==> config.mk <==
export PLATFORM = ihp-sg13g2
export DESIGN_NAME = opb_register_bank_ppc2simulink
export DESIGN_NICKNAME = d
export VERILOG_FILES = /design/src/rtl/opb_regbank_pkg.sv /design/src/rtl/opb_regbank_decode.sv /design/src/rtl/opb_register_bank_ppc2simulink.sv
export SDC_FILE = /design/constraint.sdc
export NUM_CORES = 1
export LEC_CHECK = 0
export BUFFER_PORTS_ARGS = -buffer_cell sg13g2_buf_2
export CAP_MARGIN = 10
export CORE_ASPECT_RATIO = 1.75
export CORE_MARGIN = 22
export CORE_UTILIZATION = 40
export CTS_BUF_LIST = sg13g2_buf_8 sg13g2_buf_16
export DETAILED_ROUTE_END_ITERATION = 8
export PLACE_DENSITY = 0.64
export SKIP_CTS_REPAIR_TIMING = 1
export SLEW_MARGIN = 30
export SYNTH_ARGS = -nofsm -noshare
export SYNTH_HDL_FRONTEND = slang
export SYNTH_SLANG_ARGS = --single-unit
==> constraint.sdc <==
create_clock -name OPB_Clk -period 5.2 [get_ports OPB_Clk]
set_clock_uncertainty 0.05 [all_clocks]
set_input_delay 1.04 -clock OPB_Clk [delete_from_list [all_inputs] [get_ports OPB_Clk]]
set_output_delay 1.04 -clock OPB_Clk [all_outputs]
set_load 0.01 [all_outputs]
==> src/rtl/opb_regbank_pkg.sv <==
// opb_regbank_pkg: shared types and helpers for the OPB register bank
package opb_regbank_pkg;
  localparam int C_REGBANK_MAX = 63;
  typedef enum logic {IDLE, ACK} state_t;
  function automatic logic [31:0] be_merge(input logic [31:0] old_data, input logic [31:0] new_data, input logic [3:0] be);
    for (int i = 0; i < 4; i++) be_merge[8*i+:8] = be[i] ? new_data[8*i+:8] : old_data[8*i+:8];
  endfunction
endpackage

==> src/rtl/opb_regbank_decode.sv <==
// opb_regbank_decode: window range check, word offset and register map classification
module opb_regbank_decode
  import opb_regbank_pkg::*;
#(
  parameter logic [31:0] C_BASEADDR = 32'h010B2300,
  parameter logic [31:0] C_HIGHADDR = 32'h010B23FF,
  parameter int          C_NUM_REGS = 4
) (
  input  logic [31:0] addr,
  output logic        in_range,
  output logic [29:0] off,
  output logic        is_ctrl,
  output logic        is_status
);
  logic [31:0] diff;
  logic        unused_lsb;
  assign diff       = addr - C_BASEADDR;
  assign in_range   = addr >= C_BASEADDR && addr <= C_HIGHADDR;
  assign off        = diff[31:2];
  assign is_ctrl    = off < 30'(C_NUM_REGS);
  assign is_status  = off == 30'(C_NUM_REGS);
  assign unused_lsb = ^diff[1:0];
endmodule

==> src/rtl/opb_register_bank_ppc2simulink.sv <==
// opb_register_bank_ppc2simulink: OPB slave bank of PPC-writable control registers plus one status word
module opb_register_bank_ppc2simulink
  import opb_regbank_pkg::*;
#(
  parameter logic [31:0]           C_BASEADDR   = 32'h010B2300,
  parameter logic [31:0]           C_HIGHADDR   = 32'h010B23FF,
  parameter int                    C_OPB_AWIDTH = 32,
  parameter int                    C_OPB_DWIDTH = 32,
  parameter int                    C_NUM_REGS   = 4,
  parameter logic [C_NUM_REGS-1:0] C_PULSE_MASK = '0,
  parameter string                 C_FAMILY     = "virtex5"
) (
  input  logic                       OPB_Clk,
  input  logic                       OPB_Rst,
  input  logic [0:31]                OPB_ABus,
  input  logic [0:3]                 OPB_BE,
  input  logic [0:31]                OPB_DBus,
  input  logic                       OPB_RNW,
  input  logic                       OPB_select,
  input  logic                       OPB_seqAddr,
  output logic [0:31]                Sl_DBus,
  output logic                       Sl_xferAck,
  output logic                       Sl_errAck,
  output logic                       Sl_retry,
  output logic                       Sl_toutSup,
  output logic [C_NUM_REGS*32-1:0]   user_data_out,
  output logic [C_NUM_REGS-1:0]      user_wr_strobe,
  input  logic [31:0]                user_status_in
);
  localparam int IW = C_NUM_REGS > 1 ? $clog2(C_NUM_REGS) : 1;
  state_t                       state;
  logic                         in_range, is_ctrl, is_status, hit, commit, err;
  logic [29:0]                  off;
  logic                         rnw_q, ctrl_q, stat_q, pend;
  logic [IW-1:0]                idx_q;
  logic [3:0]                   be_q;
  logic [31:0]                  data_q, status_r, rdata;
  logic [C_NUM_REGS-1:0][31:0]  regs;
  logic                         unused_ok;
  opb_regbank_decode #(
    .C_BASEADDR(C_BASEADDR),
    .C_HIGHADDR(C_HIGHADDR),
    .C_NUM_REGS(C_NUM_REGS)
  ) u_decode (
    .addr     (OPB_ABus),
    .in_range (in_range),
    .off      (off),
    .is_ctrl  (is_ctrl),
    .is_status(is_status)
  );
  assign hit    = OPB_select && in_range;
  // an ACK cycle whose select has dropped is a master abort: nothing is acked or committed
  assign commit = state == ACK && OPB_select;
  assign err    = !ctrl_q && !(stat_q && rnw_q);
  always_comb rdata = (ctrl_q && !C_PULSE_MASK[idx_q]) ? regs[idx_q] : stat_q ? status_r : '0;
  assign Sl_xferAck     = commit;
  assign Sl_errAck      = commit && err;
  assign Sl_DBus        = (commit && rnw_q && !err) ? rdata : '0;
  assign Sl_retry       = 1'b0;
  assign Sl_toutSup     = 1'b0;
  assign user_data_out  = regs;
  assign unused_ok      = ^{OPB_seqAddr, off[29:IW], 1'(C_OPB_AWIDTH), 1'(C_OPB_DWIDTH), C_FAMILY != "", C_NUM_REGS <= C_REGBANK_MAX};
  always_ff @(posedge OPB_Clk or posedge OPB_Rst) begin
    if (OPB_Rst) begin
      state          <= IDLE;
      rnw_q          <= 1'b0;
      ctrl_q         <= 1'b0;
      stat_q         <= 1'b0;
      idx_q          <= '0;
      be_q           <= '0;
      data_q         <= '0;
      status_r       <= '0;
      pend           <= 1'b0;
      regs           <= '0;
      user_wr_strobe <= '0;
    end else begin
      status_r       <= user_status_in;
      state          <= (state == IDLE && hit) ? ACK : IDLE;
      pend           <= commit && !rnw_q && ctrl_q;
      user_wr_strobe <= '0;
      if (state == IDLE && hit) begin
        rnw_q  <= OPB_RNW;
        ctrl_q <= is_ctrl;
        stat_q <= is_status;
        idx_q  <= off[IW-1:0];
        be_q   <= OPB_BE;
        data_q <= OPB_DBus;
      end
      // pending write lands one edge after the ack; pulse registers self-clear otherwise
      for (int i = 0; i < C_NUM_REGS; i++)
        if (pend && idx_q == IW'(i)) begin
          regs[i]           <= be_merge(regs[i], data_q, be_q);
          user_wr_strobe[i] <= 1'b1;
        end else if (C_PULSE_MASK[i]) regs[i] <= '0;
    end
  end
endmodule
==> impl_summary.md <==
Status
The run finished with clean final reports.

Finish
After filler insertion, the fill cell instance count of the layout stands at 2150. In the final layout, the share of cells above drive strength 1 is 34.1%. The area taken by flip-flops and latches is 10100 um2. The signed area change from the synthesized netlist to the final layout is 23.3%. 0 antenna diodes ended up in the layout. The net count of the finished layout is 1001.

The area of the multi-input gates is 5370 um2.

Worst setup path
The slowest cell on the critical path is sg13g2_dfrbpq_1. The logic depth of the worst register-to-register path is 6. The critical path is of the reg2out type. The number of buffers and inverters on the critical path is 4. The startpoint of the lowest-slack register-to-register path is state. The launching element type of the critical path is a flop.

The cell family contributing the most delay on the critical path is buffers and inverters. In this run the worst path has a maximum fanout of 6. In this run the critical register-to-register path is captured at data_q[18]. STA puts the critical path data required time at 4.11 ns. The termination of the worst setup path is Sl_DBus[22].

The cell repeated most along the worst path is sg13g2_buf_1. The peak per-stage delay on the critical path is 0.33 ns. In this run the number of cells on the critical path is 7.

The arrival time of the worst setup path is 2.04 ns. The register-to-register path setup slack is 3.48 ns. The launch point of the critical path is idx_q[1]. The signal on the critical path passes through buf_1, buf_1, buf_1, mux4_1, a22oi_1, nor2_1, buf_2. The endpoint type of the worst setup path is an output port.

STA
The number of max-fanout violations in the final report is 0. The final-layout setup total negative slack is 0 ns. The clock period could shrink to 3.13 ns. Headroom to the max-slew limit came out at 82.2%. Setup repair after global routing left no endpoint under its margin.

Derived from the worst setup path, the maximum achievable clock frequency is 319 MHz. The post-route clock period utilization is 60.3%. Setup slack closes at 2.07 ns.

Setup violations remaining at the end of the flow were counted as 0. The number of max-slew violations in the final report came to 0. The transition time at the pin with the least slew margin is 0.447 ns.

The count of endpoints failing hold in the final timing report is 0.

Routing
The detailed router put a total of 21.8 mm of wire on Metal2. Detailed routing placed a total of 15.7 mm of wire on Metal3. Routed signal wires occupy layers up through Metal4. The number of DRC markers in iteration 0 is 240. The post-detailed-route count of antenna-violating nets is 0. The Metal4 layer wire length in the routed design is 165 um. Dividing the detail-routed wire length by the instance count gives 42.0 um.

After detailed routing, the total wire length is 37.6 mm. The vias after detailed routing is 5609. The number of vias per cell after detailed routing is 6.25.

The number of detailed-routing iterations run before antenna repair is 4. After detailed routing, the number of remaining DRC violations is 0.

Clock tree
The maximum level of the CTS H-tree is 2. In this run the deepest clock path goes through 3 buffers. The cell at the root of the clock tree is sg13g2_buf_8. For the worst-skew pair, the clock arrives at the later sink with an insertion delay of 0.30 ns.

The number of clock buffers added by TritonCTS is 31. The TritonCTS clock tree is done. After clock tree synthesis, the clock-pin slew on the worst setup and hold paths is 0.03 ns. Clock tree synthesis found a total of 207 sinks.

Floorplanning
The count of boundary I/O pins is 273. The x dimension of the die is 196 um. In this run the standard cell core region covers 40000 um2. In this run the core area contains 70 standard-cell rows.

The inserted tap cell count is 0. The die height is 309 um. The die outline area is 60500 um2. The initial standard-cell utilization of the core is 40.2%.

Global route
Entering global routing, the biggest net connects 9 pins. The residual overflow from global routing is 0. The number of antenna violations at the first check in global routing came to 0. Global routing used 8.15% of the available tracks.

The first-pass GRT wire length is 53.6 mm. The via count of the first global-routing pass is 6208.

Synthesis
The number of distinct library cells after synthesis is 27. After synthesis, the largest family of logic cells by area is multiplexers. In the synthesized netlist the dominant register cell turns out to be sg13g2_dfrbpq_1. The number of warning messages in the yosys log is 1. The area share of xor/xnor cells in the synthesized design is 0%. The count of mapped cells out of synthesis is 576. The synthesized netlist devotes 4.26% of its cell area to simple gates. The synthesized-area fraction occupied by ao, oa, aoi and oai cells is 2.33%.

A synthesized cell averages 27.9 um2. The post-synthesis cell area is 16100 um2. After synthesis the netlist holds a flip-flop and latch count of 207.

The share of the yosys chip area belonging to registers is 63.0%. Multiplexer cells account for 26.8% of the synthesized area.

Placement
The count of buffers inserted at the top-level ports is 267. The worst setup slack before clock tree synthesis is 2.00 ns. The final weighted congestion in routability-driven placement is 0.579. The wire-length estimate of the detail-placed layout is 29.1 mm.

Run
The count of max-cap constraint violations is 0.

Pwr
The ratio of total power to cell area is 177 nW/um2. The design draws 3.52 mW. VDD sags by at most 2040 uV.

The total leakage power is 1400 nW.

Hold path
The type of the worst min-delay path is reg2reg. Counting instances, the worst hold path has a depth of 1.
[worst min-delay path by stage]
stage	from	to	slack (ns)
floorplan	rnw_q	pend	0.21
global placement	rnw_q	pend	0.26
detailed placement	rnw_q	pend	0.25
CTS	rnw_q	pend	0.26
global route	rnw_q	pend	0.28
finish	rnw_q	pend	0.26
[flip-flops by register name, summed over array words and instances (netlist names)]
register,count
status_r,32
stat_q,1
user_wr_strobe,4
be_q,4
idx_q,2
user_data_out,128
state,1
rnw_q,1
pend,1
data_q,32
ctrl_q,1
[final cells by class]
cell class	instances	area share (%)
Tie cell	2	0.0731
Multi-Input combinational cell	315	27.0
Clock inverter	1	0.0274
Inverter	8	0.219
Sequential cell	207	51.1
Clock buffer	33	6.99
Timing Repair Buffer	331	14.6
[Yosys cell counts, types with 2 or more instances]
cell type          n  share of area [%]
sg13g2_dfrbpq_1  207                 63
sg13g2_mux2_1    169                 19
sg13g2_nor2_1     36                1.6
sg13g2_a22oi_1    32                2.2
sg13g2_mux4_1     32                7.6
sg13g2_buf_1      20               0.90
sg13g2_buf_2      19                1.1
sg13g2_and2_1     13               0.73
sg13g2_inv_1       8               0.27
sg13g2_nand2_1     8               0.36
sg13g2_buf_16      4                1.1
sg13g2_nor4_1      4               0.27
sg13g2_nand4_1     3               0.20
sg13g2_nor2b_1     3               0.17
sg13g2_nor3_2      3               0.30
sg13g2_a21oi_1     2               0.11
sg13g2_and3_1      2               0.16
sg13g2_nor3_1      2               0.11
[kinds of logic (layout without fill, tap and decap cells)]
| kind of cell | after synthesis | in the layout |
|---|---|---|
| flip-flops | 207 | 207 |
| other | 1 | 2 |
| buffers and inverters | 53 | 373 |
| AO/OA/AOI/OAI | 35 | 35 |
| multiplexers | 202 | 202 |
| AND/OR/NAND/NOR | 78 | 78 |
[layer usage]
metal	track usage, %	up-vias
Metal1	-	2948
Metal2	21.9	2633
Metal3	11.9	28
Metal4	0	0
Metal5	0	-
[per-stage QoR]
step                hold slack [ns]  cell area [um2]  cells  utilization (%)
floorplan                     0.213            16100    577                -
detailed placement            0.252            18500    863             46.1
global placement              0.256            18500    863             46.1
CTS                           0.261            19800    897             49.6
finish                        0.264            19800    897             49.6
global route                  0.281            19800    897             49.6
[cells in the final DEF (no fill, tap or decap), types with 4 or more instances in the layout]
cell / count
sg13g2_buf_1: 63
sg13g2_buf_16: 28
sg13g2_buf_8: 5
sg13g2_nand2_1: 8
sg13g2_inv_1: 9
sg13g2_mux2_1: 169
sg13g2_nor2_1: 36
sg13g2_dfrbpq_1: 207
sg13g2_and2_1: 13
sg13g2_nor4_1: 4
sg13g2_mux4_1: 32
sg13g2_a22oi_1: 32
sg13g2_buf_2: 268
[report_power, final]
group          switching (mW)  internal (mW)  total [mW]
combinational          0.0303         0.0241      0.0546
sequential            0.00194           2.16        2.16
clock                   0.454          0.848        1.30
No activity file was read; power rests on OpenSTA's default activity.
